[src/rtl/pipeline_sequencer.sv]
// Frame sequencer for the capture -> grayscale -> filter pipeline.
// Steps the stage enables and the RWM direction strobes. Includes a per-stage watchdog and an ERROR trap.
module pipeline_sequencer #(
    parameter int unsigned TIMEOUT = 4096,
    parameter int unsigned CNT_W   = 16
) (
    input  logic             clk,
    input  logic             rst_n,
    input  logic             start,
    input  logic             stop,
    input  logic             continuous,
    input  logic             err_clr,
    input  logic             cap_done,
    input  logic             gs_done,
    input  logic             flt_done,
    output logic             cap_en,
    output logic             gs_en,
    output logic             flt_en,
    output logic             rwm1_en,
    output logic             rwm1_rw,
    output logic             rwm2_en,
    output logic             rwm2_rw,
    output logic             busy,
    output logic             error,
    output logic [2:0]       state,
    output logic [CNT_W-1:0] frame_cnt
);

    localparam int unsigned WD_W = $clog2(TIMEOUT + 1);
    localparam logic [WD_W-1:0] WD_LAST = WD_W'(TIMEOUT - 1);

    typedef enum logic [2:0] {
        S_IDLE    = 3'd0,
        S_CAPTURE = 3'd1,
        S_GRAY    = 3'd2,
        S_FILTER  = 3'd3,
        S_ERROR   = 3'd4
    } state_t;

    state_t           cur_state, nxt_state;
    logic [WD_W-1:0]  wd_q, wd_d;
    logic [CNT_W-1:0] cnt_d;
    logic             stop_pending, stop_pending_d;
    logic             cap_en_d, gs_en_d, flt_en_d;
    logic             rwm1_en_d, rwm1_rw_d, rwm2_en_d, rwm2_rw_d;
    logic             busy_d, error_d;

    assign state = cur_state;

    always_comb begin
        nxt_state      = cur_state;
        cnt_d          = frame_cnt;
        wd_d           = wd_q;
        stop_pending_d = stop_pending;

        case (cur_state)
            S_IDLE: begin
                if (start) begin
                    nxt_state = S_CAPTURE;
                    if (stop) stop_pending_d = 1'b1;
                end
            end
            S_CAPTURE: begin
                if (cap_done)             nxt_state = S_GRAY;
                else if (wd_q == WD_LAST) nxt_state = S_ERROR;
                else                      wd_d = wd_q + 1'b1;
            end
            S_GRAY: begin
                if (gs_done)              nxt_state = S_FILTER;
                else if (wd_q == WD_LAST) nxt_state = S_ERROR;
                else                      wd_d = wd_q + 1'b1;
            end
            S_FILTER: begin
                if (flt_done) begin
                    cnt_d     = frame_cnt + 1'b1;
                    // A stop arriving on the boundary edge itself also ends the loop.
                    nxt_state = (continuous && !stop_pending && !stop) ? S_CAPTURE : S_IDLE;
                end else if (wd_q == WD_LAST) begin
                    nxt_state = S_ERROR;
                end else begin
                    wd_d = wd_q + 1'b1;
                end
            end
            S_ERROR: begin
                if (err_clr) nxt_state = S_IDLE;
            end
            default: nxt_state = S_IDLE;
        endcase

        if (stop && cur_state != S_IDLE) stop_pending_d = 1'b1;
        if (nxt_state != cur_state)      wd_d = '0;
        if (nxt_state == S_IDLE && cur_state != S_IDLE) stop_pending_d = 1'b0;
    end

    // Outputs are decoded from the next state so they register alongside it.
    always_comb begin
        cap_en_d  = 1'b0;
        gs_en_d   = 1'b0;
        flt_en_d  = 1'b0;
        rwm1_en_d = 1'b0;
        rwm1_rw_d = 1'b0;
        rwm2_en_d = 1'b0;
        rwm2_rw_d = 1'b0;
        busy_d    = 1'b0;
        error_d   = 1'b0;
        case (nxt_state)
            S_CAPTURE: begin
                cap_en_d  = 1'b1;
                rwm1_en_d = 1'b1;
                rwm1_rw_d = 1'b1;
                busy_d    = 1'b1;
            end
            S_GRAY: begin
                gs_en_d   = 1'b1;
                rwm1_en_d = 1'b1;
                rwm2_en_d = 1'b1;
                rwm2_rw_d = 1'b1;
                busy_d    = 1'b1;
            end
            S_FILTER: begin
                flt_en_d  = 1'b1;
                rwm2_en_d = 1'b1;
                busy_d    = 1'b1;
            end
            S_ERROR: error_d = 1'b1;
            default: ;
        endcase
    end

    always_ff @(posedge clk or negedge rst_n) begin
        if (!rst_n) begin
            cur_state    <= S_IDLE;
            wd_q         <= '0;
            frame_cnt    <= '0;
            stop_pending <= 1'b0;
            cap_en       <= 1'b0;
            gs_en        <= 1'b0;
            flt_en       <= 1'b0;
            rwm1_en      <= 1'b0;
            rwm1_rw      <= 1'b0;
            rwm2_en      <= 1'b0;
            rwm2_rw      <= 1'b0;
            busy         <= 1'b0;
            error        <= 1'b0;
        end else begin
            cur_state    <= nxt_state;
            wd_q         <= wd_d;
            frame_cnt    <= cnt_d;
            stop_pending <= stop_pending_d;
            cap_en       <= cap_en_d;
            gs_en        <= gs_en_d;
            flt_en       <= flt_en_d;
            rwm1_en      <= rwm1_en_d;
            rwm1_rw      <= rwm1_rw_d;
            rwm2_en      <= rwm2_en_d;
            rwm2_rw      <= rwm2_rw_d;
            busy         <= busy_d;
            error        <= error_d;
        end
    end

endmodule

[config.mk]
export PLATFORM = ihp-sg13g2
export DESIGN_NAME = pipeline_sequencer
export DESIGN_NICKNAME = d
export VERILOG_FILES = /design/src/rtl/pipeline_sequencer.sv
export SDC_FILE = /design/constraint.sdc
export NUM_CORES = 1
export LEC_CHECK = 0
export BUFFER_PORTS_ARGS = -buffer_cell sg13g2_buf_2
export CAP_MARGIN = 30
export CORE_UTILIZATION = 55
export CTS_CLUSTER_SIZE = 8
export DETAILED_ROUTE_END_ITERATION = 10
export GPL_TIMING_DRIVEN = 0
export PLACE_DENSITY = 0.79
export SYNTH_ARGS = -nofsm -noshare
export SYNTH_HDL_FRONTEND = slang
export SYNTH_SLANG_ARGS = --single-unit
[constraint.sdc]
create_clock -name clk -period 1.8 [get_ports clk]
set_clock_uncertainty 0.1 [all_clocks]
set_input_delay 0.36 -clock clk [delete_from_list [all_inputs] [get_ports clk]]
set_output_delay 0.36 -clock clk [all_outputs]
set_load 0.01 [all_outputs]
-- Word-level counts from Yosys, hierarchy flattened
Cells that the tools add are included.
- bits in registers: 40
- bits of input ports: 9
- output and inout port bits: 28
- word-level logic and storage cells: 71
- add/subtract/negate cells: 2
- equality and inequality tests: 13
- mux-type cells: 26
- reductions and logical operators: 19
- operators with widths (kind ; count):
    2-to-1 mux 13 bit ; 5
    case mux 13 bit (3 select lines) ; 1
    2-to-1 mux 3 bit ; 6
    adder 16 x 1 -> 16 bit (second input constant) ; 1
    case mux 3 bit (5 select lines) ; 1
    adder 13 x 1 -> 13 bit (second input constant) ; 1
    == test 13 x 12 -> 1 bit (second input constant) ; 1
    2-to-1 mux 1 bit ; 13
    == test 3 x 2 -> 1 bit (second input constant) ; 4
    nonzero test 3 bit ; 4
    != test 3 bit (second input constant) ; 3
    == test 3 x 1 -> 1 bit (second input constant) ; 2
    == test 3 bit (second input constant) ; 2
    logical NOT 3 bit ; 2
    logical AND 1 bit ; 4
    AND reduction 4 bit ; 1
    nonzero test 4 bit ; 1
    OR reduction 2 bit ; 2
    != test 3 bit ; 1
    AND reduction 3 bit ; 1
    OR reduction 3 bit ; 1
    logical NOT 1 bit ; 2
    AND reduction 2 bit ; 1

-- Depth between registers and ports, before layout
Gate-level depths: netlist (run 1).
- depth after elaboration: 10
- gate-level depth with buffers: 7
- mapped depth without buffers: 5

-- Worst setup path after synthesis (run 1)
No wires, ideal clock.
- kind: input-to-reg
- start point: input port flt_done
- end point: register frame_cnt[15]
- library setup time: 0.123 ns
- arrival: 1.120 ns
- required time: 1.577 ns
- slack: 0.457 ns
- stages on the path: 5
- path buffers: 0
- cell sequence: nand2_1 -> nor4_2 -> and3_1 -> nand4_1 -> xnor2_1
- cells in the longest elaborated chain, start to end: 1
- RTL lines (what ; RTL line ; source):
    start: declaration ; 15 ; input logic flt_done,
    AND reduction 2 bit (no source line) ; - ;
    end signal: assignment ; 148 ; frame_cnt <= cnt_d;
    end: declaration ; 26 ; output logic [CNT_W-1:0] frame_cnt
No other way between the ends.
A chain may end at the register's enable or synchronous reset.

==> results of run 1 <==
flip-flops by register name, summed over array words and instances (netlist names):
name,count
busy,1
error,1
flt_en,1
frame_cnt,16
rwm1_en,1
rwm1_rw,1
rwm2_en,1
rwm2_rw,1
state,1
stop_pending,1
wd_q,13
layout by cell type, fill, tap and decap left out, drive strengths merged:
master / count
dfrbpq: 38
or4: 1
nand2b: 6
a21o: 5
nand2: 13
a21oi: 5
nor2b: 5
xor2: 14
mux2: 4
or2: 1
and3: 3
nand3: 9
a22oi: 1
a221oi: 2
nor4: 5
nor3: 5
and2: 4
buf: 68
inv: 7
nor2: 19
nand4: 9
o21ai: 3
xnor2: 15
report_power, final:
part	internal (W)	switching, W
Combinational	0.000326	0.000360
Sequential	0.00135	0.0000759
Clock	0.000187	0.000191
cell families (layout without fill, tap and decap cells):
| family | Yosys count | in the layout | synth area share, % |
|---|---|---|---|
| buffers and inverters | 14 | 75 | 3.68 |
| AND/OR/NAND/NOR | 80 | 80 | 21.9 |
| AO/OA/AOI/OAI | 16 | 16 | 5.18 |
| XOR/XNOR | 29 | 29 | 12.4 |
| multiplexers | 4 | 4 | 2.13 |
| flip-flops | 38 | 38 | 54.7 |
final cells by class:
class | count | area (µm²)
Multi-Input combinational cell | 129 | 1430
Timing Repair Buffer | 50 | 428
Fill cell | 299 | 1930
Buffer | 9 | 98.0
Inverter | 5 | 27.2
Sequential cell | 38 | 1860
Clock inverter | 2 | 10.9
Clock buffer | 9 | 131
per-layer routing:
| metal | global-route usage, % | vias up |
|---|---|---|
| Metal5 | 0 | - |
| Metal4 | 0.375 | 0 |
| Metal3 | 10.4 | 35 |
| Metal2 | 18.0 | 706 |
| Metal1 | - | 763 |
per-stage QoR:
stage / util, % / worst slack, ns / instance area, µm² / instances / power (W)
2_1_floorplan: - / 0.457 / 3400 / 181 / 0.00186
3_3_place_gp: 63.0 / 0.252 / 3730 / 217 / 0.00205
3_5_place_dp: 64.5 / 0.00626 / 3810 / 229 / 0.00211
4_1_cts: 66.9 / 0.0722 / 3960 / 240 / 0.00249
5_1_grt: 67.4 / 0.0513 / 3980 / 242 / 0.00262
6_report: 67.4 / 0.205 / 3980 / 242 / 0.00249
critical path: stages, from the launching register on:
cell	delay, ns
dfrbpq_1	0.19
buf_1	0.18
nand2b_1	0.23
nor4_2	0.20
nand2b_1	0.11
o21ai_1	0.12
buf_8	0.11
buf_1	0.15
nor2_1	0.09
repair_timing:
action,CTS,global route
setup buffers,0,2
resized for setup,1,1
pin swaps,0,1
endpoints found under the setup margin,2,8
worst max-delay path by stage:
stage,start,endpoint,slack (ns),depth (start not counted)
3_3_place_gp,flt_done,frame_cnt[15],0.25,6
6_report,rwm2_en,wd_q[5],0.21,8
2_1_floorplan,flt_done,frame_cnt[15],0.46,5
5_1_grt,rwm2_en,wd_q[5],0.05,8
4_1_cts,wd_q[0],wd_q[5],0.07,7
3_5_place_dp,state[0],wd_q[5],0.006,9
==> metrics, run 1 <==
sequential share of the synthesized area=54.7%; status=complete, no violations; GRT overflow=0; H-tree depth=3; via count=1504; total clock buffers created by CTS=9; Starting Density=57.5%; Worst-path clk slew=0.04 ns; relative slew slack=88.1%; Final min period=about 1.6 ns; Syn Inst Count=181; CP max FO=8; fin crit share=88.6%; post-synth top area cell=dfrbpq_1; Post-synth top cells=38 x dfrbpq_1, 16 x nor2_1, 15 x xnor2_1; routed vias/inst=6.21; crit start category=register; YS warnings=1; synth unique cells=26; # port buffers=36; RePlAce Congestion=around 0.53; CTS tree=built; syn_nets=190; Min Hold Slack=roughly 0.19 ns; # IOs=37; Worst Hold Depth=1; Yosys top cell area share=54.7%; Crit Path Category=register to register; Die W=114 µm; final setup vio count=0; ratio of cells with drive above 1 in the final layout=22.7%; Die Area=between 0.01 and 0.015 mm²; max layer used=Metal4; start of the worst register-to-register path=rwm2_en; root buffer cell=buf_4; Die Height=114 µm; Slew Limit Fails=0; GRT Util Overall=6.96%; synthesized cell area=0.00340 mm²; core area=0.00591 mm²; ys flop type=dfrbpq_1; area delta synth->final=17.2%; total negative slack=0 ns; WL Metal3=between 2000 and 3000 µm; post-route ant nets=0; first drt pass iteration count=4; LEAKAGE=approximately 140 nW; hold path endpoint=frame_cnt[15]; CP endpoint kind=register; Data required, critical path=1.79 ns; Max Cap Viol=0; Hold Vio Cnt, Final=0; DRC violations left=0; vias in the first global route=1585; measured slew at the worst slew-check pin=0.297 ns; RSZ-0062 raised after global routing=false; DP HPWL=between 4000 and 5000 µm; Hold Path Class=register to register; Reg-to-Reg End=wd_q[5]; worst hold start=frame_cnt[15]; R2R depth=8; Metal4 WL=172 µm; drt total wl=6220 µm; max-fanout violation count=0; row cnt=20; Synth Register Bits=38; Skew-Pair Late Insertion Delay=around 0.22 ns; CP arrival=about 1.6 ns; R2R setup slack=0.21 ns; pwr dens=around 630 mW/mm²; clk buf depth=2; Nets=251; pin count of the biggest net entering global routing=9; initial antenna violation count=0; Num Clock Sinks=38; synthesized area per cell=18.8 µm²; Area contributors post-synth=dfrbpq_1 55%, xnor2_1 6.4%, xor2_1 6.0%, nor2_1 3.4%, nand4_1 2.9%; n_taps=0; routed length on Metal2=3460 µm; VDD IR-drop max=0.00481 V; count leader, synth=dfrbpq_1; routed len/inst=25.7 µm; # diodes=0; hold buffers post-CTS=0; first-pass GRT wire length=9830 µm; max frequency=roughly 0.63 GHz; Starting DRT DRC Count=112
No activity file was read; power rests on OpenSTA's default activity.
==> run 2, diff against run 1 <==
--- a/config.mk
+++ b/config.mk
@@ -7,11 +7,12 @@
 export LEC_CHECK = 0
 export BUFFER_PORTS_ARGS = -buffer_cell sg13g2_buf_2
 export CAP_MARGIN = 30
-export CORE_UTILIZATION = 55
+export CORE_UTILIZATION = 50
 export CTS_CLUSTER_SIZE = 8
 export DETAILED_ROUTE_END_ITERATION = 10
 export GPL_TIMING_DRIVEN = 0
-export PLACE_DENSITY = 0.79
+export MAX_ROUTING_LAYER = Metal4
+export PLACE_DENSITY = 0.76
 export SYNTH_ARGS = -nofsm -noshare
 export SYNTH_HDL_FRONTEND = slang
 export SYNTH_SLANG_ARGS = --single-unit
==> constraint.sdc (replaced) <==
create_clock -name clk -period 1.3 [get_ports clk]
set_clock_uncertainty 0.1 [all_clocks]
set_input_delay 0.26 -clock clk [delete_from_list [all_inputs] [get_ports clk]]
set_output_delay 0.26 -clock clk [all_outputs]
set_load 0.01 [all_outputs]
==> run 2 against run 1 <==
Against the previous run: the run now ends with setup timing unresolved; count of clock-buffer cells in the layout unchanged; combinational power up 73%; worst hold slack worse by 0.053 ns; first-iteration DRC count down 13%; critical path depth unchanged; non-clock buffer count up 22; global-route usage up 2.1 points; utilization down 0.53 points; clock power up 37%; die area up 6.9%.
==> metrics, run 2 (synthesis results as in run 1) <==
pwr dens=853 mW/mm² (was 625 mW/mm²); row cnt=21 (was 20); area delta synth->final=28.1% (was 17.2%); post-route ant nets=0 (unchanged); Pwr Total=0.00371 W (was 0.00249 W); Max Cap Viol=0 (unchanged); Non-Filler Instances=264 (was 242); fin crit share=105% (was 88.6%); most frequent cells in the layout=42 x buf_2, 33 x buf_1, 23 x dfrbpq_1 (was 38 x dfrbpq_1, 36 x buf_2, 21 x buf_1); DRC violations left=0 (unchanged); CTS tree=built (unchanged); max-fanout violation count=0 (unchanged); post-place setup slack=-0.477 ns (was 0.00626 ns); slowest stage cell on the critical path=dfrbpq_2 (was nand2b_1); worst hold start=stop (was frame_cnt[15]); drt total wl=6290 µm (was 6220 µm); first-pass GRT wire length=9730 µm (was 9830 µm); Skew-Pair Late Insertion Delay=0.23 ns (was 0.22 ns); FILL cells=310 (was 299); via count=1530 (was 1504); Die Height=117 µm (was 114 µm); LEAKAGE=165 nW (was 141 nW); clk buf depth=2 (unchanged); GRT overflow=0 (unchanged); failing checks=setup timing; status=finished with violations (was complete, no violations); core area=0.00652 mm² (was 0.00591 mm²); max frequency=0.729 GHz (was 0.627 GHz); area of the multi-input gates=0.00150 mm² (was 0.00143 mm²); FF+latch area=0.00189 mm² (was 0.00186 mm²); commonest non-fill, non-tap cell in the layout=buf_2 (was dfrbpq_1); measured slew at the worst slew-check pin=0.238 ns (was 0.297 ns); routed len/inst=23.8 µm (was 25.7 µm); Die Area=0.0138 mm² (was 0.0129 mm²); R2R depth=8 (unchanged); crit path launch=wd_q[5] (was rwm2_en); final setup vio count=13 (was 0); first drt pass iteration count=4 (unchanged); RSZ-0062 raised after global routing=true (was false); Die W=117 µm (was 114 µm); Hold Vio Cnt, Final=0 (unchanged); ratio of cells with drive above 1 in the final layout=36.7% (was 22.7%); Clk pwr share=14.0% (was 15.2%); total negative slack=-0.746 ns (was 0 ns); Num Clock Sinks=38 (unchanged); relative slew slack=90.5% (was 88.1%); Reg-to-Reg End=wd_q[1] (was wd_q[5]); Data required, critical path=1.31 ns (was 1.79 ns); Comb power frac=32.0% (was 27.5%); crit-path cells=nand4_1, buf_1, nor4_2, nor3_2, o21ai_1, buf_8, buf_2, nor2_1 (was buf_1, nand2b_1, nor4_2, nand2b_1, o21ai_1, buf_8, buf_1, nor2_1); CP max stage delay=0.19 ns (was 0.23 ns); H-tree depth=3 (unchanged); R2R setup slack=-0.07 ns (was 0.21 ns); GRT Util Overall=9.09% (was 6.96%); Crit Path Category=register to register (unchanged); Metal4 WL=243 µm (was 172 µm); pin count of the biggest net entering global routing=9 (unchanged); routed vias/inst=5.80 (was 6.21); Slew Limit Fails=0 (unchanged); start of the worst register-to-register path=wd_q[5] (was rwm2_en); Starting Density=52.2% (was 57.5%); Worst-path clk slew=0.04 ns (about the same); Worst Hold Depth=3 (was 1); post-placement cell count=228 (was 229); Starting DRT DRC Count=98 (was 112); WL Metal3=2660 µm (was 2590 µm); VDD IR-drop max=0.00640 V (was 0.00481 V); sw frac=24.7% (was 25.1%); initial antenna violation count=0 (unchanged); # IOs=37 (unchanged); total clock buffers created by CTS=9 (unchanged); CP endpoint kind=register (unchanged); PnR worst setup slack=-0.0711 ns (was 0.205 ns); largest register by flop count=frame_cnt (unchanged); max FFs per register=16 (unchanged); RePlAce Congestion=0.628 (was 0.528); DP HPWL=4300 µm (was 4850 µm); # port buffers=36 (unchanged); n_taps=0 (unchanged); crit start category=register (unchanged); Final min period=1.37 ns (was 1.59 ns); root buffer cell=buf_4 (unchanged); vias in the first global route=1560 (was 1585); routed length on Metal2=3380 µm (was 3460 µm); CP max FO=2 (was 8); Hold Path Class=input port to register (was register to register); CP Buf/Inv Count=3 (unchanged); internal cell power=0.00280 W (was 0.00186 W); sw power=0.000918 W (was 0.000626 W); hold buffers post-CTS=0 (unchanged); top cell family by delay on the critical path=simple AND/OR/NAND/NOR gates (unchanged); Largest regs=frame_cnt: 16 flops, wd_q: 13 flops (unchanged); sequential group share of total power=54.0% (was 57.3%); hold path endpoint=stop_pending (was frame_cnt[15]); Nets=273 (was 251); CP arrival=1.39 ns (was 1.59 ns); # diodes=0 (unchanged)
run 2: changes by cell type in the layout (fill, tap and decap cells not counted), sizes merged:
cell,previous run,this run
buf,68,90
run 2: cell type report:
| cell class | instances | share of cell area [%] |
|---|---|---|
| Sequential cell | 38 | 43.4 |
| Multi-Input combinational cell | 129 | 34.5 |
| Timing Repair Buffer | 75 | 16.9 |
| Clock buffer | 9 | 3.00 |
| Buffer | 6 | 1.42 |
| Inverter | 5 | 0.625 |
| Clock inverter | 2 | 0.250 |
run 2: layer usage:
| layer | global-route usage, % | vias to the layer above | share of wire [%] |
|---|---|---|---|
| Metal5 | - | - | 0 |
| Metal4 | 0 | 0 | 3.9 |
| Metal2 | 17.6 | 679 | 54 |
| Metal3 | 9.50 | 37 | 42 |
| Metal1 | - | 814 | - |
run 2: per-stage QoR:
stage | utilization, % | hold WS (ns) | cell area [µm²]
after floorplan | - | 0.162 | 3400
after global placement | 57.2 | 0.171 | 3730
after detailed placement | 58.4 | 0.173 | 3810
after CTS | 65.4 | 0.121 | 4260
after global routing | 66.8 | 0.116 | 4350
final | 66.8 | 0.134 | 4350
run 2: worst register-to-register path, stage delays in order (launching register included):
cell      delay [ns]
dfrbpq_2        0.19
nand4_1         0.18
buf_1           0.12
nor4_2          0.17
nor3_2          0.08
o21ai_1         0.18
buf_8           0.13
buf_2           0.08
nor2_1          0.03
run 2: worst max-delay path by stage:
stage	slack [ns]	end	cells after the start
finish	-0.07	wd_q[1]	8
global placement	-0.21	wd_q[4]	6
CTS	-0.02	wd_q[4]	8
floorplan	0.004	frame_cnt[15]	6
global route	-0.15	wd_q[1]	8
detailed placement	-0.48	wd_q[6]	7
run 2: repair_timing:
action,in CTS,in global routing
endpoints found under the hold margin,0,0
resized for setup,42,12
pin swaps,21,5
setup buffers,21,7
gates cloned,0,0
endpoints found under the setup margin,34,27
run 2: power groups by stage:
stage / Sequential [W] / Clock [W] / Combinational [W]
after floorplan: 0.00202 / 0 / 0.000553
after global placement: 0.00200 / 0 / 0.000841
after detailed placement: 0.00199 / 0 / 0.000902
after CTS: 0.00201 / 0.000529 / 0.00111
after global routing: 0.00202 / 0.000574 / 0.00129
final: 0.00200 / 0.000519 / 0.00119
